This run uses the IHP SG13G2 PDK with a modified .lib file. The gates' delay, capacitance and power values were changed, so the results differ from those of the original IHP SG13G2. The other PDK files (.lef, .gds, wire RC) are unchanged.

$ cat src/rtl/demux1x2x32_buf_pkg.sv
// Shared widths and branch-select encodings
// for the buffered 1-to-2 result demux.
package demux1x2x32_buf_pkg;

  localparam int DATA_W = 32;

  localparam logic SEL_Y0 = 1'b0;
  localparam logic SEL_Y1 = 1'b1;

endpackage

$ cat src/rtl/demux1x2x32_buf_fifo_sync.sv
// Small synchronous FIFO with masked head output.
// Storage is not cleared by reset.
module fifo_sync #(
  parameter int WIDTH = 32,
  parameter int DEPTH = 2
) (
  input  logic                       clk,
  input  logic                       rst,
  input  logic                       push,
  input  logic [WIDTH-1:0]           din,
  input  logic                       pop_ready,
  output logic [WIDTH-1:0]           dout,
  output logic                       valid,
  output logic                       full,
  output logic                       empty,
  output logic [$clog2(DEPTH):0]     cnt
);

  localparam int AW = $clog2(DEPTH);
  localparam int CW = AW + 1;

  logic [WIDTH-1:0] mem [DEPTH];
  logic [AW-1:0]    wr_ptr;
  logic [AW-1:0]    rd_ptr;
  logic             pop;

  assign empty = (cnt == '0);
  assign full  = (cnt == CW'(DEPTH));
  assign valid = ~empty;
  assign pop   = valid & pop_ready;
  assign dout  = empty ? '0 : mem[rd_ptr];

  always_ff @(posedge clk) begin
    if (push) begin
      mem[wr_ptr] <= din;
    end
  end

  // Pointers wrap naturally since DEPTH is a power of two.
  always_ff @(posedge clk) begin
    if (rst) begin
      wr_ptr <= '0;
      rd_ptr <= '0;
      cnt    <= '0;
    end else begin
      if (push) wr_ptr <= wr_ptr + AW'(1);
      if (pop)  rd_ptr <= rd_ptr + AW'(1);
      unique case ({push, pop})
        2'b10:   cnt <= cnt + CW'(1);
        2'b01:   cnt <= cnt - CW'(1);
        default: cnt <= cnt;
      endcase
    end
  end

endmodule

$ cat src/rtl/demux1x2x32_buf.sv
// Buffered 1-to-2 demux: steers a0 into one of
// two per-branch FIFOs with valid/ready flow control.
module demux1x2x32_buf
  import demux1x2x32_buf_pkg::*;
#(
  parameter int WIDTH = DATA_W,
  parameter int DEPTH = 2,
  parameter int CNTW  = $clog2(DEPTH) + 1
) (
  input  logic             clk,
  input  logic             rst,
  input  logic [WIDTH-1:0] a0,
  input  logic             s,
  input  logic             in_valid,
  output logic             in_ready,
  output logic [WIDTH-1:0] y0,
  output logic             y0_valid,
  input  logic             y0_ready,
  output logic [WIDTH-1:0] y1,
  output logic             y1_valid,
  input  logic             y1_ready,
  output logic [CNTW-1:0]  cnt0,
  output logic [CNTW-1:0]  cnt1
);

  logic full0, full1;
  logic empty0, empty1;
  logic push0, push1;

  // Readiness depends only on fullness, never on
  // the consumer's ready, so no look-ahead path.
  assign in_ready = ~rst & ((s == SEL_Y1) ? ~full1 : ~full0);
  assign push0 = in_valid & (s == SEL_Y0) & ~full0 & ~rst;
  assign push1 = in_valid & (s == SEL_Y1) & ~full1 & ~rst;

  fifo_sync #(
    .WIDTH (WIDTH),
    .DEPTH (DEPTH)
  ) u_fifo0 (
    .clk       (clk),
    .rst       (rst),
    .push      (push0),
    .din       (a0),
    .pop_ready (y0_ready),
    .dout      (y0),
    .valid     (y0_valid),
    .full      (full0),
    .empty     (empty0),
    .cnt       (cnt0)
  );

  fifo_sync #(
    .WIDTH (WIDTH),
    .DEPTH (DEPTH)
  ) u_fifo1 (
    .clk       (clk),
    .rst       (rst),
    .push      (push1),
    .din       (a0),
    .pop_ready (y1_ready),
    .dout      (y1),
    .valid     (y1_valid),
    .full      (full1),
    .empty     (empty1),
    .cnt       (cnt1)
  );

  logic unused;
  assign unused = empty0 ^ empty1;

endmodule
$ cat config.mk
export PLATFORM = ihp-sg13g2
export DESIGN_NAME = demux1x2x32_buf
export DESIGN_NICKNAME = d
export VERILOG_FILES = /design/src/rtl/demux1x2x32_buf_pkg.sv /design/src/rtl/demux1x2x32_buf_fifo_sync.sv /design/src/rtl/demux1x2x32_buf.sv
export SDC_FILE = /design/constraint.sdc
export NUM_CORES = 1
export LEC_CHECK = 0
export ABC_AREA = 1
export BUFFER_PORTS_ARGS = -buffer_cell sg13g2_buf_2
export CORE_MARGIN = 30
export CORE_UTILIZATION = 45
export CTS_CLUSTER_DIAMETER = 200
export DETAILED_ROUTE_END_ITERATION = 10
export LIB_FILES = /design/modified/sg13g2_stdcell_typ_1p20V_25C.lib
export PLACE_DENSITY_LB_ADDON = 0.3
export SLEW_MARGIN = 25
export SYNTH_ARGS = -nofsm -noshare
export SYNTH_HDL_FRONTEND = slang
export SYNTH_SLANG_ARGS = --single-unit
$ cat constraint.sdc
create_clock -name clk -period 1 [get_ports clk]
set_clock_uncertainty 0.2 [all_clocks]
set_input_delay 0.1 -clock clk [delete_from_list [all_inputs] [get_ports clk]]
set_output_delay 0.1 -clock clk [all_outputs]
set_load 0.01 [all_outputs]
$ cat ihp-sg13g2_excerpts/config.mk
# Some lines of ihp-sg13g2/config.mk
# A value set with ?= is a default, which the design's own settings replace.
export DONT_USE_CELLS += \
sg13g2_lgcp_1 \
sg13g2_sighold \
sg13g2_slgcp_1 \
sg13g2_dfrbp_2
export IO_PLACER_V ?= Metal2
export IO_PLACER_H ?= Metal3
export MIN_ROUTING_LAYER    ?= Metal2
export MAX_ROUTING_LAYER    ?= Metal5
$ cat ihp-sg13g2_excerpts/tech.lef
# Some lines of ihp-sg13g2/lef/sg13g2_tech.lef
LAYER Metal1
  TYPE ROUTING ;
  DIRECTION HORIZONTAL ;
  PITCH 0.42 ;
  WIDTH 0.16 ;
END Metal1
LAYER Metal2
  TYPE ROUTING ;
  DIRECTION VERTICAL ;
  PITCH 0.48 ;
  WIDTH 0.20 ;
END Metal2
LAYER Metal3
  TYPE ROUTING ;
  DIRECTION HORIZONTAL ;
  PITCH 0.42 ;
  WIDTH 0.20 ;
END Metal3
LAYER Metal4
  TYPE ROUTING ;
  DIRECTION VERTICAL ;
  PITCH 0.48 ;
  WIDTH 0.20 ;
END Metal4
LAYER Metal5
  TYPE ROUTING ;
  DIRECTION HORIZONTAL ;
  PITCH 0.42 ;
  WIDTH 0.20 ;
END Metal5
# Some lines of ihp-sg13g2/lef/sg13g2_stdcell.lef
SITE CoreSite
  CLASS CORE ;
  SIZE 0.48 BY 3.78 ;
END CoreSite
$ cat ihp-sg13g2_excerpts/setRC.tcl
# Some lines of ihp-sg13g2/setRC.tcl
# Resistance in kohm and capacitance in pF, per um of wire. Final timing uses extracted values instead.
set_layer_rc -layer Metal2 -resistance 2.53519E-03 -capacitance 1.69121E-04
set_layer_rc -layer Metal3 -resistance 1.54329E-03 -capacitance 1.82832E-04
set_layer_rc -layer Metal4 -resistance 6.31424E-04 -capacitance 1.66454E-04
set_layer_rc -layer Metal5 -resistance 6.84051E-04 -capacitance 8.57431E-05
set_wire_rc -signal -resistance 2.07259E-03 -capacitance 1.73072E-04
set_wire_rc -clock -resistance 2.48603E-03 -capacitance 1.44812E-04
$ cat ihp-sg13g2_excerpts/modified/cells.lib
/* modified .lib: these are not the original PDK's values */
/* An excerpt, not the whole library; the values are the modified ones that the flow read. Cells:
   for some kinds of gate, the type with the most total area after synthesis of run 1. It also
   covers part of the worst setup path after layout of run 1. Some of that path's arcs have their
   delay table, with only the index points near the path's slews and loads. Where several tables fit
   an arc's edges, the slowest sets its delay; tables that set no delay on this path are left out.
   The other tables are samples, cut to their first index points. Other cells, attributes and tables
   are omitted. */
/* /design/modified/sg13g2_stdcell_typ_1p20V_25C.lib (modified) */
library (sg13g2_stdcell_typ_1p20V_25C) {
  delay_model : table_lookup;
  capacitive_load_unit (1,pf);
  leakage_power_unit : "1pW";
  time_unit : "1ns";
  voltage_unit : "1V";
  nom_voltage : 1.2;
  power_lut_template (POWER_7x7ds1) {
    variable_1 : input_transition_time;
    variable_2 : total_output_net_capacitance;
  }
  lu_table_template (TIMING_DELAY_7x7ds1) {
    variable_1 : input_net_transition;
    variable_2 : total_output_net_capacitance;
  }
  power_lut_template (passive_POWER_7x1ds1) {
    variable_1 : input_transition_time;
  }
  cell (sg13g2_a21oi_1) {
    area : 9.072;
    cell_leakage_power : 165.992;
    pin (Y) {
      direction : "output";
      function : "!((A1*A2)+B1)";
    }
    pin (A1) {
      direction : "input";
      capacitance : 0.00259197;
    }
    pin (A2) {
      direction : "input";
      capacitance : 0.00262256;
    }
    pin (B1) {
      direction : "input";
      capacitance : 0.00247533;
    }
  }
  cell (sg13g2_a21oi_2) {
    area : 14.5152;
    pin (Y) {
      direction : "output";
      function : "!((A1*A2)+B1)";
      timing () {
        related_pin : "B1";
        timing_sense : negative_unate;
        timing_type : combinational;
        when : "(A1 * !A2)";
        cell_fall (TIMING_DELAY_7x7ds1) {
          index_1 ("0.0966, 0.174");
          index_2 ("0.001, 0.0468, 0.078");
          values ( \
            "0.0299914, 0.0911909, 0.11979", \
            "0.0378434, 0.11733, 0.150957" \
          );
        }
      }
    }
    pin (A1) {
      direction : "input";
      capacitance : 0.00499921;
    }
    pin (A2) {
      direction : "input";
      capacitance : 0.00522904;
    }
    pin (B1) {
      direction : "input";
      capacitance : 0.00485049;
    }
  }
  cell (sg13g2_buf_16) {
    area : 45.36;
    pin (X) {
      direction : "output";
      function : "A";
      timing () {
        related_pin : "A";
        timing_sense : positive_unate;
        timing_type : combinational;
        cell_fall (TIMING_DELAY_7x7ds1) {
          index_1 ("0.0186, 0.0966");
          index_2 ("0.001, 0.3744, 0.624");
          values ( \
            "0.0599668, 0.123082, 0.157046", \
            "0.0951491, 0.159494, 0.193374" \
          );
        }
      }
    }
    pin (A) {
      direction : "input";
      capacitance : 0.0185844;
    }
  }
  cell (sg13g2_buf_8) {
    area : 23.5872;
    cell_leakage_power : 720.398;
    pin (X) {
      direction : "output";
      function : "A";
    }
    pin (A) {
      direction : "input";
      capacitance : 0.0093367;
    }
  }
  cell (sg13g2_dfrbpq_1) {
    area : 48.9888;
    cell_leakage_power : 454.359;
    pin (Q) {
      direction : "output";
      function : "IQ";
    }
    pin (CLK) {
      direction : "input";
      capacitance : 0.00335131;
      internal_power () {
        rise_power (passive_POWER_7x1ds1) {
          index_1 ("0.0186, 0.0966");
          values ( \
            "0.022425, 0.0216408" \
          );
        }
      }
    }
    pin (D) {
      direction : "input";
      capacitance : 0.00171774;
    }
    pin (RESET_B) {
      direction : "input";
      capacitance : 0.00615486;
    }
    ff (IQ,IQN) {
      clear : "RESET_B'";
      clocked_on : "CLK";
      next_state : "D";
    }
  }
  cell (sg13g2_dfrbpq_2) {
    area : 50.8032;
    pin (Q) {
      direction : "output";
      function : "IQ";
      timing () {
        related_pin : "CLK";
        timing_sense : non_unate;
        timing_type : rising_edge;
        cell_fall (TIMING_DELAY_7x7ds1) {
          index_1 ("0.0186, 0.0966, 0.174");
          index_2 ("0.001, 0.0468");
          values ( \
            "0.103414, 0.142085", \
            "0.126711, 0.165338", \
            "0.142407, 0.18103" \
          );
        }
      }
    }
    pin (CLK) {
      direction : "input";
      capacitance : 0.00336266;
    }
    pin (D) {
      direction : "input";
      capacitance : 0.00172217;
    }
    pin (RESET_B) {
      direction : "input";
      capacitance : 0.00620817;
    }
    ff (IQ,IQN) {
      clear : "RESET_B'";
      clocked_on : "CLK";
      next_state : "D";
    }
  }
  cell (sg13g2_inv_1) {
    area : 5.4432;
    cell_leakage_power : 91.9847;
    pin (Y) {
      direction : "output";
      function : "!(A)";
    }
    pin (A) {
      direction : "input";
      capacitance : 0.00232263;
    }
  }
  cell (sg13g2_inv_4) {
    area : 10.8864;
    pin (Y) {
      direction : "output";
      function : "!(A)";
      timing () {
        related_pin : "A";
        timing_sense : negative_unate;
        timing_type : combinational;
        cell_rise (TIMING_DELAY_7x7ds1) {
          index_1 ("0.0186, 0.0966");
          index_2 ("0.001, 0.0936");
          values ( \
            "0.0178797, 0.0903183", \
            "0.0332406, 0.135702" \
          );
        }
      }
    }
    pin (A) {
      direction : "input";
      capacitance : 0.00908909;
    }
  }
  cell (sg13g2_nand2_1) {
    area : 7.2576;
    cell_leakage_power : 80.4331;
    pin (Y) {
      direction : "output";
      function : "!(A*B)";
      internal_power () {
        related_pin : "B";
        rise_power (POWER_7x7ds1) {
          index_1 ("0.0186, 0.0966");
          index_2 ("0.001, 0.0234, 0.039");
          values ( \
            "0.00366367, 0.00394077, 0.00389441", \
            "0.00337715, 0.0036851, 0.00369486" \
          );
        }
      }
    }
    pin (A) {
      direction : "input";
      capacitance : 0.00323224;
    }
    pin (B) {
      direction : "input";
      capacitance : 0.00333549;
    }
  }
  cell (sg13g2_nand2_2) {
    area : 10.8864;
    pin (Y) {
      direction : "output";
      function : "!(A*B)";
      timing () {
        related_pin : "B";
        timing_sense : negative_unate;
        timing_type : combinational;
        cell_fall (TIMING_DELAY_7x7ds1) {
          index_1 ("0.0186, 0.0966, 0.174");
          index_2 ("0.001, 0.0468");
          values ( \
            "0.0379, 0.150499", \
            "0.0648117, 0.192273", \
            "0.0799207, 0.227924" \
          );
        }
      }
    }
    pin (A) {
      direction : "input";
      capacitance : 0.00626261;
    }
    pin (B) {
      direction : "input";
      capacitance : 0.00639871;
    }
  }
  cell (sg13g2_nor2_1) {
    area : 7.2576;
    cell_leakage_power : 68.8265;
    pin (Y) {
      direction : "output";
      function : "!(A+B)";
      timing () {
        related_pin : "A";
        timing_sense : negative_unate;
        timing_type : combinational;
        cell_rise (TIMING_DELAY_7x7ds1) {
          index_1 ("0.0186, 0.0966");
          index_2 ("0.001, 0.0234");
          values ( \
            "0.0474011, 0.195396", \
            "0.07414, 0.230565" \
          );
        }
      }
    }
    pin (A) {
      direction : "input";
      capacitance : 0.00340556;
    }
    pin (B) {
      direction : "input";
      capacitance : 0.00326935;
    }
  }
  cell (sg13g2_o21ai_1) {
    area : 9.072;
    cell_leakage_power : 145.636;
    pin (Y) {
      direction : "output";
      function : "!((A1+A2)*B1)";
      timing () {
        related_pin : "B1";
        timing_sense : negative_unate;
        timing_type : combinational;
        when : "(!A1 * A2)";
        cell_rise (TIMING_DELAY_7x7ds1) {
          index_1 ("0.0186, 0.0966, 0.174");
          index_2 ("0.001, 0.0234, 0.039");
          values ( \
            "0.020969, 0.0830904, 0.124921", \
            "0.0399936, 0.117805, 0.160545", \
            "0.0500098, 0.14676, 0.193001" \
          );
        }
      }
      internal_power () {
        related_pin : "B1";
        rise_power (POWER_7x7ds1) {
          index_1 ("0.0186, 0.0966");
          index_2 ("0.001, 0.0234");
          values ( \
            "0.00265826, 0.00346437", \
            "0.00241752, 0.00309389" \
          );
        }
      }
    }
    pin (A1) {
      direction : "input";
      capacitance : 0.00286582;
    }
    pin (A2) {
      direction : "input";
      capacitance : 0.00283951;
    }
    pin (B1) {
      direction : "input";
      capacitance : 0.00272819;
    }
  }
  cell (sg13g2_tiehi) {
    area : 7.2576;
    cell_leakage_power : 57.4854;
    pin (L_HI) {
      direction : "output";
      function : "1";
    }
  }
  cell (sg13g2_xnor2_1) {
    area : 14.5152;
    cell_leakage_power : 231.773;
    pin (Y) {
      direction : "output";
      function : "!(A^B)";
      timing () {
        related_pin : "A";
        timing_sense : non_unate;
        timing_type : combinational;
        cell_rise (TIMING_DELAY_7x7ds1) {
          index_1 ("0.0186, 0.0966, 0.174");
          index_2 ("0.001, 0.0234, 0.039");
          values ( \
            "0.0467806, 0.160317, 0.237658", \
            "0.0704665, 0.187981, 0.265636", \
            "0.0851806, 0.211876, 0.290201" \
          );
        }
      }
    }
    pin (A) {
      direction : "input";
      capacitance : 0.0053407;
    }
    pin (B) {
      direction : "input";
      capacitance : 0.00483389;
    }
  }
}
The following results are with the modified .lib, not the original.
## Yosys cells after proc, flatten, opt, wreduce, memory -nomap -nowiden

Memories as Yosys holds them, arrays and structs flattened. A register that Yosys moved wholly into a read port is not among the register bits.
Cells that the tools add are included.

- $add $sub $neg: 8
- Multiply operators: 0
- Div/mod/pow operators: 0
- Magnitude comparators: 0
- Equality and inequality tests: 6
- Shifts and indexed selects: 0
- Mux-type cells: 13
- Bitwise gates (word level): 15
- Reductions and logical operators: 4

Operator list:

| kind | count |
|---|---|
| $mux 32 | 2 |
| $and 1x1->1 | 9 |
| $mux 1 | 9 |
| $eq 2x2->1 const B | 4 |
| $pmux 2 s2 | 2 |
| $not 1->1 | 6 |
| $add 1x1->1 const B | 4 |
| $add 2x1->2 const B | 2 |
| $eq 2x1->1 const B | 2 |
| $logic_not 2->1 | 2 |
| $reduce_bool 2->1 | 2 |
| $sub 2x1->2 const B | 2 |

- Register bits: 8
- Latch bits: 0
- Bits in writable memories: 128
- Bits in read-only memories: 0
- Output and inout port bits: 71
- Logic and storage cells: 54
- Memories kept: 2

Memory list:

| memory | depth | width | read ports | clocked after Yosys merged registers in | write ports | RTL line | text |
|---|---|---|---|---|---|---|---|
| u_fifo0.mem | 2 | 32 | 1 | 1 | 1 | demux1x2x32_buf_fifo_sync.sv:22 | `logic [WIDTH-1:0] mem [DEPTH];` |
| u_fifo1.mem | 2 | 32 | 1 | 1 | 1 | demux1x2x32_buf_fifo_sync.sv:22 |  |

## Longest topological paths before layout

Gate-level depths: netlist of run 1.

- Depth in word-level cells: 6
- Depth in mapped cells: 8

## Cells and area by module

From an unflattened synthesis of run 1, not the netlist that was laid out.

- Cells, all modules: 620
- Area total of the unflattened synthesis: 11461.6 um^2

Modules (own cells, without submodules):

| module | instances | cells an instance | area an instance (um^2) |
|---|---|---|---|
| fifo_sync | 2 | 306 | 5688.1 |
| demux1x2x32_buf | 1 | 8 | 85.3 |

## Worst setup path before layout of run 1

Ideal clock, no wire load.

- Kind: input-to-reg
- From: input in_valid
- To: memory u_fifo0.mem[1][0]
- Setup time: 0.075 ns
- Arrival time: 0.673 ns
- Data required time: 0.725 ns
- Path slack: 0.052 ns
- Stages: 8
- Buffers on the path: 3
- Cell sequence: inv_2 -> nor2_2 -> nand3_1 -> buf_4 -> buf_16 -> buf_16 -> nand2_1 -> o21ai_1

- Cells in the longest elaborated chain, start to end: 5

RTL lines:

| what | RTL line | text |
|---|---|---|
| start: declaration | demux1x2x32_buf.sv:14 | `input logic in_valid,` |
| $and 1x1->1 (3 in series) | demux1x2x32_buf.sv:33 | `assign push0 = in_valid & (s == SEL_Y0) & ~full0 & ~rst;` |
| $mux 1 | demux1x2x32_buf_fifo_sync.sv:34 | `if (push) begin` |
| $mux 1 (not written as such) | demux1x2x32_buf_fifo_sync.sv:35 | `mem[wr_ptr] <= din;` |
| end: declaration | demux1x2x32_buf_fifo_sync.sv:22 |  |

No other way between the ends.

## Final worst setup path of run 1

- From: register u_fifo1.cnt[1]
- To: output y1[14]

- Cells in the longest elaborated chain, start to end: 2

RTL lines:

| what | RTL line | text |
|---|---|---|
| start: declaration | demux1x2x32_buf_fifo_sync.sv:16 | `output logic [$clog2(DEPTH):0] cnt` |
| start signal: assignment | demux1x2x32_buf_fifo_sync.sv:49 | `2'b10: cnt <= cnt + CW'(1);` |
| start signal: assignment | demux1x2x32_buf_fifo_sync.sv:50 | `2'b01: cnt <= cnt - CW'(1);` |
| start signal: assignment | demux1x2x32_buf_fifo_sync.sv:51 | `default: cnt <= cnt;` |
| $logic_not 2->1 | demux1x2x32_buf_fifo_sync.sv:27 | `assign empty = (cnt == '0);` |
| $mux 32 | demux1x2x32_buf_fifo_sync.sv:31 | `assign dout = empty ? '0 : mem[rd_ptr];` |
| end: declaration | demux1x2x32_buf.sv:19 | `output logic [WIDTH-1:0] y1,` |

No other way between the ends.

## Use of the excerpt's cells after synthesis of run 1

Cells by type:

| cell type | count | area of all instances (um^2) |
|---|---|---|
| dfrbpq_1 | 138 | 6760.5 |
| o21ai_1 | 198 | 1796.3 |
| nand2_1 | 138 | 1001.5 |
| a21oi_1 | 76 | 689.5 |
| inv_1 | 106 | 577.0 |
| buf_8 | 18 | 424.6 |
| buf_16 | 6 | 272.2 |
| xnor2_1 | 8 | 116.1 |
| a21oi_2 | 2 | 29.0 |
| nor2_1 | 2 | 14.5 |
| tiehi | 1 | 7.3 |
| other types (5) | 32 | 286.7 |
| total | 725 | 11975.0 |

## Slew, load and delay along the final worst setup path of run 1

Loads are pin plus wire capacitance. Wire resistance can move a delay away from a plain table lookup.

- Kind: reg-to-output
- Clock arrival at the launching flip-flop: 0.3581 ns

Arcs:

| cell type | arc | edge in and out | input wire delay (ns) | input transition (ns) | fanout | load (pF) | arc delay (ns) | arrival at the output (ns) |
|---|---|---|---|---|---|---|---|---|
| dfrbpq_2 | CLK to Q | rise to fall | 0.0000 | 0.0246 | 2 | 0.0148 | 0.1167 | 0.4748 |
| inv_4 | A to Y | fall to rise | 0.0002 | 0.0221 | 1 | 0.0071 | 0.0234 | 0.4984 |
| nand2_2 | B to Y | rise to fall | 0.0000 | 0.0165 | 2 | 0.0269 | 0.1003 | 0.5987 |
| buf_8 | A to X | fall to fall | 0.0004 | 0.0999 | 7 | 0.0625 | 0.1157 | 0.7148 |
| buf_16 | A to X | fall to fall | 0.0038 | 0.0387 | 8 | 0.0411 | 0.0756 | 0.7942 |
| o21ai_1 | B1 to Y | fall to rise | 0.0014 | 0.0228 | 1 | 0.0120 | 0.0530 | 0.8485 |
| a21oi_2 | B1 to Y | rise to fall | 0.0002 | 0.1200 | 1 | 0.0085 | 0.0433 | 0.8920 |
| buf_2 | A to X | fall to fall | 0.0001 | 0.0364 | 1 | 0.0146 | 0.0832 | 0.9753 |

- Arrival time: 0.9756 ns
- Data required time: 0.7000 ns
- Path slack: -0.2756 ns

The following results are with the modified .lib, not the original.
==> flow_metrics.tcl, run 1 <==
set metrics [dict create \
    outcome "finished with violations" \
    failed_checks "negative hold slack, max-fanout violations, negative setup slack" \
    die-area_um2 49800 \
    diodes 0 \
    final_cells 1157 \
    final_area_um2 18300 \
    p_leak_nw 693 \
    grt_start_max_net_pins 17 \
    cts_buffers 49 \
    grt_pass1_vias 5876 \
    drt-initial-drc-count 215 \
    worstPathArrival_ns 0.98 \
    overflow 0 \
    grt_pass1_wl_um 38300 \
    wl_per_cell_um 22.0 \
    max_clock_freq_mhz 784 \
    clk_latency_ns 0.36 \
    crit_fanout 8 \
    worst_slack_ns -0.276 \
    fin_crit_ns 1.28 \
    final_nets 1187 \
    vias 5785 \
    synth_top_area_share 0.565 \
    track_usage 0.0676 \
    cts.clk_slew.worst_paths_ns 0.03 \
    fin_tns_setup_ns -23.24 \
    slew_violations 0 \
    start_util 0.453 \
    synth-seq-area-share 0.565 \
    hold_slack_ns -0.178 \
    synth.mux.area_fraction 0 \
    antenna_left 0 \
    drive_above_1_share 0.282 \
    gp_congestion 0.540 \
    synth_comb_area_leader "compound AO/OA/AOI/OAI gates" \
    synth_area_leaders "dfrbpq_1 (56%), o21ai_1 (15%), nand2_1 (8.4%)" \
    ys_seq_elements 138 \
    synth_xor_xnor_area_share 0.00970 \
    dr.pass1.iters 4 \
    setup_viol_count_final 194 \
    syn_inst 725 \
    drcViolationCount 0 \
    tap_cells 0 \
    p_per_area_nw_per_um2 1660 \
    cts_tree "done" \
    postCtsHoldBufs 48 \
    synth_compound_area_frac 0.210 \
    drv_fanout 1 \
    portBuffers 108 \
    yosys_warnings 1 \
    critPathLaunchType "register" \
    ioPinCount 109 \
    end_kind "output pin" \
    synth.cells.most_frequent "o21ai_1 (198), dfrbpq_1 (138), nand2_1 (138)" \
    synth_flop_cell "dfrbpq_1" \
    avgSynthCellArea_um2 16.5 \
    maxSlewHeadroom 0.928 \
    place_inst 1032 \
    peakVddDrop_mv 17.9 \
    synth_cell_types 16 \
    antenna_found_initial 0 \
    place_area_um2 14300 \
    wl_um 25500 \
    final_hold_viol_count 25 \
    core_um2 26400 \
    dp_hpwl_um 18500 \
    synth_top_cell_by_area "dfrbpq_1" \
    worst_pin_slew_ns 0.181 \
    die_h_um 223 \
    rsz0062_at_grt "true" \
    syn-cell-area_um2 12000 \
    rows 43 \
    min_period_over_period 1.28 \
    total_power_mw 30.3 \
    vias_per_cell 5.00 \
    area_delta_synth_final_pct 52.7 \
    clockRootBuffer "buf_8" \
    cp_data_required_time_ns 0.70 \
    clockBufferDepth 3 \
    max_cap_violations 0 \
    synth-simple-area-share 0.0888 \
    clock-sinks 138 \
    critPathKind "register to output pin" \
    yosys.cell_count.top_type "o21ai_1" \
    dieWidth_um 223 \
    hold_class "input port to register" \
    cts.htree.levels 5 \
]
timing repair:
| action | 4_1_cts | 5_1_grt |
|---|---|---|
| gates resized for setup | 106 | 77 |
| hold endpoints to repair | 138 | 12 |
| pin swaps | 5 | 8 |
| endpoints found under the setup margin | 137 | 205 |
| setup buffers | 12 | 9 |
power breakdown:
group	switching, mW	internal, mW	total, mW
registers	0.408	18.4	18.8
logic	1.40	2.13	3.54
clock network	2.22	5.76	7.98
worst max-delay path, cell delays in order (launching register included):
cell      delay [ns]
dfrbpq_2        0.12
inv_4           0.02
nand2_2         0.10
buf_8           0.12
buf_16          0.08
o21ai_1         0.05
a21oi_2         0.04
buf_2           0.08
per-stage QoR:
step | setup WS, ns | hold WS, ns | util
floorplan | 0.0519 | -0.0647 | -
global placement | -0.236 | -0.0303 | 0.539
detailed placement | -0.254 | -0.0243 | 0.539
CTS | -0.310 | -0.147 | 0.660
global route | -0.353 | -0.175 | 0.692
finish | -0.276 | -0.178 | 0.692
layout make-up:
| class | count | area [µm²] |
|---|---|---|
| Fill cell | 1223 | 8160 |
| Sequential cell | 138 | 6770 |
| Timing Repair Buffer | 286 | 4370 |
| Multi-Input combinational cell | 429 | 3890 |
| Clock buffer | 59 | 1650 |
| Tie cell | 138 | 1000 |
| Inverter | 107 | 606 |
sequential cells by signal, indices dropped and copies added (netlist names), named ones only:
signal	flops
u_fifo0.wr_ptr	1
u_fifo1.wr_ptr	1
u_fifo0.cnt	2
u_fifo1.mem	64
u_fifo1.rd_ptr	1
u_fifo0.rd_ptr	1
u_fifo0.mem	64
u_fifo1.cnt	2
metal layers:
layer,vias to the layer above,track usage,share of wire,wire (µm)
Metal5,-,0,0,0
Metal2,2539,0.165,0.56,14200
Metal3,55,0.111,0.43,10900
Metal1,3191,-,-,-
Metal4,0,0,0.012,305
cell families (layout without fill, tap and decap cells):
logic type / Yosys count / after routing
AOI/OAI and AO/OA: 276 / 276
buffers and inverters: 157 / 452
and+or+nand+nor: 145 / 145
DFF: 138 / 138
xor gates and xnor gates: 8 / 8
other: 1 / 138
cell usage in the layout (no fill, tap or decap), drive strengths merged:
| master | netlist | layout |
|---|---|---|
| inv | 107 | 107 |
| xnor2 | 8 | 8 |
| o21ai | 198 | 198 |
| buf | 50 | 297 |
| dfrbpq | 138 | 138 |
| nand2 | 138 | 138 |
| dlygate4sd3 | 0 | 48 |
| tiehi | 1 | 138 |
| a21oi | 78 | 78 |
| nor2 | 3 | 3 |
| nand3 | 4 | 4 |
final timing paths:
check / startpoint / to / slack (ns) / cells after the start
worst min register to register: u_fifo1.mem[1][26]$_DFFE_PP_ / u_fifo1.mem[1][26]$_DFFE_PP_ / 0 / 2
worst max register to register: u_fifo1.cnt[0]$_SDFFE_PP0P_ / u_fifo1.mem[1][11]$_DFFE_PP_ / -0.16 / 10
worst min-delay path: s / u_fifo0.wr_ptr$_SDFFE_PP0P_ / -0.18 / 5
worst max-delay path: u_fifo1.cnt[1]$_SDFFE_PP0P_ / y1[14] / -0.28 / 7
No activity file was read; power rests on OpenSTA's default activity.
==> inputs of run 2 (changes only) <==
--- a/config.mk
+++ b/config.mk
@@ -16,4 +16,5 @@
 export SLEW_MARGIN = 25
 export SYNTH_ARGS = -nofsm -noshare
 export SYNTH_HDL_FRONTEND = slang
+export SYNTH_HIERARCHICAL = 1
 export SYNTH_SLANG_ARGS = --single-unit
The following results are with the modified .lib, not the original.
==> flow_metrics.tcl, run 2 <==
set metrics [dict create \
    outcome "finished with violations" \
    failed_checks "negative hold slack, max-fanout violations, negative setup slack" \
    utilization 0.751 \
    track_usage 0.0724 \
    drv_fanout 1 \
    worstPathArrival_ns 1.41 \
    hold_slack_ns -0.0700 \
    layout_common_cells "tiehi (138), dfrbpq_1 (134), o21ai_1 (130)" \
    area_delta_synth_final_pct 65.3 \
    min_period_over_period 1.33 \
    grt_start_max_net_pins 17 \
    tap_cells 0 \
    clockBufferDepth 3 \
    drt-initial-drc-count 201 \
    multiInputGateArea_um2 4130 \
    maxSlewHeadroom 0.919 \
    cts_tree "done" \
    final_area_um2 18900 \
    antenna_found_initial 0 \
    rows 42 \
    synth-seq-area-share 0.590 \
    worst_pin_slew_ns 0.203 \
    die-area_um2 48200 \
    final_hold_viol_count 7 \
    wl_per_cell_um 25.3 \
    p_leak_nw 634 \
    antenna_left 0 \
    dieWidth_um 220 \
    p_per_area_nw_per_um2 1630 \
    peakVddDrop_mv 26.1 \
    dp_hpwl_um 18000 \
    clockRootBuffer "buf_8" \
    critPathLaunchType "register" \
    ioPinCount 109 \
    worst_slack_ns -0.331 \
    diodes 0 \
    r2r_start "u_fifo1/cnt[1]$_SDFFE_PP0P_" \
    end_kind "register" \
    hold_end "u_fifo1/cnt[1]$_SDFFE_PP0P_" \
    fillers 994 \
    overflow 0 \
    hold_depth 6 \
    clock-sinks 138 \
    cts.clk_slew.worst_paths_ns 0.02 \
    cts.htree.levels 5 \
    ff2ff_setup_slack_ns -0.33 \
    place_area_um2 14500 \
    final_nets 1091 \
    portBuffers 108 \
    syn-cell-area_um2 11500 \
    slew_violations 0 \
    dr.pass1.iters 4 \
    postCtsHoldBufs 59 \
    grt_pass1_wl_um 39900 \
    max_cap_violations 0 \
    seqCellArea_um2 6770 \
    rsz0062_at_grt "true" \
    yosys.cell_count.top_type "dfrbpq_1" \
    start_util 0.454 \
    synth_cell_types 25 \
    grt_pass1_vias 5705 \
    ys_seq_elements 138 \
    crit_path_cell_trace "buf_1, buf_8, inv_8, nor2_2, inv_2, nand2_2, nor2_2, and2_2, buf_16, buf_16, nand2_2, o21ai_1" \
    yosys_warnings 5 \
    max_stage_delay_ns 0.18 \
    avgSynthCellArea_um2 18.5 \
    ff2ff_path_depth 12 \
    reg2reg_to "u_fifo1/mem[1][6]$_DFFE_PP_" \
    synth_area_leaders "dfrbpq_1 (59%), o21ai_1 (10%), mux2_1 (10%)" \
    fin_crit_ns 1.33 \
    hold_class "input port to register" \
    synth_top_area_share 0.590 \
    syn_inst 620 \
    clk_latency_ns 0.36 \
    slowest_stage "and2_2" \
    reg_top3 "u_fifo0/mem (64), u_fifo1/mem (64)" \
    drive_above_1_share 0.335 \
    setup_viol_count_final 203 \
    vias 5453 \
    vias_per_cell 5.14 \
    crit_fanout 8 \
    die_h_um 220 \
    layout_commonest_cell "tiehi" \
    max_clock_freq_mhz 751 \
    critPathKind "register to register" \
    synth_top_cell_by_area "dfrbpq_1" \
    synth_flop_cell "dfrbpq_1" \
    cts_buffers 49 \
    drcViolationCount 0 \
    gp_congestion 0.535 \
    core_um2 25200 \
    cp_data_required_time_ns 1.07 \
    synth.cells.most_frequent "dfrbpq_1 (138), o21ai_1 (130), inv_1 (70)" \
    wl_um 26900 \
    hp-start "in_valid" \
]
[run 2: routing by layer]
metal,track usage,up-vias,wire length [µm]
Metal4,0.00245,0,669
Metal5,0,-,0
Metal1,-,2919,-
Metal2,0.184,2447,15200
Metal3,0.111,87,11000
[run 2: critical path, delay by kind of cell (launching register included)]
family / cells / cell delay (ns)
compound gates: 1 / 0.05
buf+inv: 6 / 0.41
flops: 1 / 0.12
simple gates: 5 / 0.45
[run 2: power breakdown]
part | switching, mW | internal [mW]
clock network | 2.23 | 5.76
registers | 0.332 | 18.7
logic | 1.46 | 2.48
total | 4.03 | 26.9
[run 2: worst max-delay path by stage]
stage	startpoint	end	slack [ns]	cells after the start
floorplan	u_fifo0/cnt[1]$_SDFFE_PP0P_	u_fifo0/mem[0][30]$_DFFE_PP_	-0.16	8
global placement	rst	u_fifo1/mem[0][22]$_DFFE_PP_	-0.13	9
detailed placement	u_fifo0/cnt[1]$_SDFFE_PP0P_	u_fifo0/mem[1][18]$_DFFE_PP_	-0.15	9
CTS	u_fifo0/cnt[0]$_SDFFE_PP0P_	y0[11]	-0.33	8
global route	u_fifo1/cnt[1]$_SDFFE_PP0P_	y1[4]	-0.42	7
finish	u_fifo1/cnt[1]$_SDFFE_PP0P_	u_fifo1/mem[1][6]$_DFFE_PP_	-0.33	12
[run 2: cell families after synthesis]
group	synth area share
AOI/OAI and AO/OA	0.158
xor gates and xnor gates	0.00760
buffers and inverters	0.0779
DFF	0.590
muxes	0.101
other	0.00127
and+or+nand+nor	0.0641
[run 2: cell type report]
class,instances,area share
multi-input combinational,364,0.218
sequential,138,0.357
clock buffer,59,0.0870
timing repair buffer,286,0.260
inverter,76,0.0247
tie,138,0.0529
[run 2: stage by stage]
step | setup slack (ns) | power, mW | TNS, ns | std cells
final | -0.331 | 31.0 | -56.78 | 1061
after floorplan | -0.157 | 20.9 | -13.13 | 756
after global routing | -0.422 | 31.7 | -70.99 | 1061
after CTS | -0.327 | 30.7 | -44.80 | 1054
after global placement | -0.130 | 21.9 | -15.36 | 922
after detailed placement | -0.150 | 22.0 | -18.09 | 922
[run 2: repair_timing]
item | CTS | global route
pin swaps | 8 | 13
gates resized for setup | 114 | 57
setup buffers | 15 | 10
endpoints found under the setup margin | 204 | 206
endpoints found under the hold margin | 138 | 3
==> inputs of run 3 (changes only) <==
--- a/config.mk
+++ b/config.mk
@@ -13,6 +13,7 @@
 export DETAILED_ROUTE_END_ITERATION = 10
 export LIB_FILES = /design/modified/sg13g2_stdcell_typ_1p20V_25C.lib
 export PLACE_DENSITY_LB_ADDON = 0.3
+export REMOVE_ABC_BUFFERS = 1
 export SLEW_MARGIN = 25
 export SYNTH_ARGS = -nofsm -noshare
 export SYNTH_HDL_FRONTEND = slang
The following results are with the modified .lib, not the original.
==> flow_metrics.tcl, run 3 (same netlist as run 2, synthesis figures left out) <==
set metrics [dict create \
    outcome "finished with violations" \
    failed_checks "negative hold slack, max-fanout violations, negative setup slack" \
    die_h_um 220 \
    diodes 0 \
    area_delta_synth_final_pct 65.7 \
    dp_hpwl_um 18500 \
    layout_commonest_cell "tiehi" \
    wl_per_cell_um 26.0 \
    critPathKind "register to output pin" \
    peakVddDrop_mv 11.8 \
    clockBufferDepth 3 \
    crit_fanout 8 \
    critPathLaunchType "register" \
    wl_um 28000 \
    min_period_over_period 1.35 \
    drcViolationCount 0 \
    maxSlewHeadroom 0.905 \
    end_kind "output pin" \
    portBuffers 108 \
    total_power_mw 31.0 \
    p_leak_nw 637 \
    rows 42 \
    final_nets 1107 \
    worst_pin_slew_ns 0.239 \
    tap_cells 0 \
    antenna_left 0 \
    clk_latency_ns 0.36 \
    hold_slack_ns -0.0285 \
    core_um2 25200 \
    cts.clk_slew.worst_paths_ns 0.03 \
    crit_path_cell_trace "buf_8, nor2_2, inv_4, buf_16, buf_16, o21ai_1, a21oi_2, buf_2" \
    final_cells 1077 \
    setup_viol_count_final 206 \
    cts.htree.levels 5 \
    rsz0062_at_grt "true" \
    slew_violations 0 \
    reg_top3 "u_fifo0/mem (64), u_fifo1/mem (64)" \
    hold_class "input port to register" \
    cts_tree "done" \
    postCtsHoldBufs 57 \
    max_stage_delay_ns 0.12 \
    dr.pass1.iters 4 \
    worst_slack_ns -0.354 \
    slowest_stage "dfrbpq_2" \
    place_area_um2 14400 \
    clock-sinks 138 \
    overflow 0 \
    track_usage 0.0740 \
    p_per_area_nw_per_um2 1640 \
    final_hold_viol_count 13 \
    grt_pass1_vias 5868 \
    ioPinCount 109 \
    vias_per_cell 5.19 \
    grt_start_max_net_pins 17 \
    drv_fanout 1 \
    vias 5594 \
    drive_above_1_share 0.340 \
    start_util 0.454 \
    drt-initial-drc-count 240 \
    cts_buffers 49 \
    die-area_um2 48200 \
    clockRootBuffer "buf_8" \
    antenna_found_initial 0 \
    final_area_um2 19000 \
    layout_common_cells "tiehi (138), dfrbpq_1 (132), o21ai_1 (130)" \
    grt_pass1_wl_um 40900 \
    fin_crit_ns 1.35 \
    max_cap_violations 0 \
    place_inst 928 \
    gp_congestion 0.540 \
    worstPathArrival_ns 1.05 \
    critPathMostFrequentCell "buf_16" \
    dieWidth_um 220 \
    max_clock_freq_mhz 739 \
    cp_data_required_time_ns 0.70 \
]
==> run 3: cell types whose count changed in the layout (fill, tap and decap cells not counted), sizes merged <==
| cell | delta |
|---|---|
| dlygate4sd3 | -2 |
| buf | +18 |
==> run 3: timing repair <==
action / 4_1_cts / 5_1_grt
resized for setup: 147 / 51
pin swaps: 12 / 13
setup buffers: 25 / 15
endpoints found under the hold margin: 136 / 2
endpoints found under the setup margin: 203 / 206
==> run 3: final timing paths <==
path	start	cells past startpoint	slack, ns	endpoint
max	u_fifo0/cnt[0]$_SDFFE_PP0P_	8	-0.35	y0[20]
min	in_valid	6	-0.03	u_fifo0/cnt[1]$_SDFFE_PP0P_
max reg2reg	u_fifo0/cnt[1]$_SDFFE_PP0P_	10	-0.27	u_fifo0/mem[0][29]$_DFFE_PP_
min reg2reg	u_fifo0/mem[0][16]$_DFFE_PP_	1	0	u_fifo0/mem[0][16]$_DFFE_PP_
==> run 3: report_power, final <==
group	internal (mW)	switching (mW)
clock network	5.76	2.25
registers	18.7	0.344
logic	2.51	1.50
==> run 3: area by class of cell <==
class | instances | area, µm²
Clock buffer | 59 | 1650
Timing Repair Buffer | 302 | 5000
Sequential cell | 138 | 6770
Fill cell | 953 | 6240
Inverter | 76 | 441
Multi-Input combinational cell | 364 | 4120
Tie cell | 138 | 1000
==> run 3: metal layers <==
metal   wire length (µm)  vias to the layer above  share of wire  track usage
Metal1                 -                     2956              -            -
Metal2             15200                     2537           0.54        0.180
Metal3             12200                      101           0.43        0.122
Metal4               603                        0          0.022            0
Metal5                 0                        -              0            0
==> run 3: metrics by stage <==
| stage | setup slack [ns] | TNS [ns] | utilization |
|---|---|---|---|
| floorplan | -0.611 | -75.37 | - |
| global placement | -0.158 | -16.85 | 0.573 |
| global route | -0.420 | -60.48 | 0.753 |
| CTS | -0.341 | -46.15 | 0.731 |
| finish | -0.354 | -50.00 | 0.753 |
| detailed placement | -0.202 | -21.07 | 0.573 |
==> run 3: critical path, delay by kind of cell, from the launching register on <==
family,cells,cell delay (ns)
simple gates,1,0.09
flops,1,0.12
compound gates,2,0.09
buf+inv,5,0.38
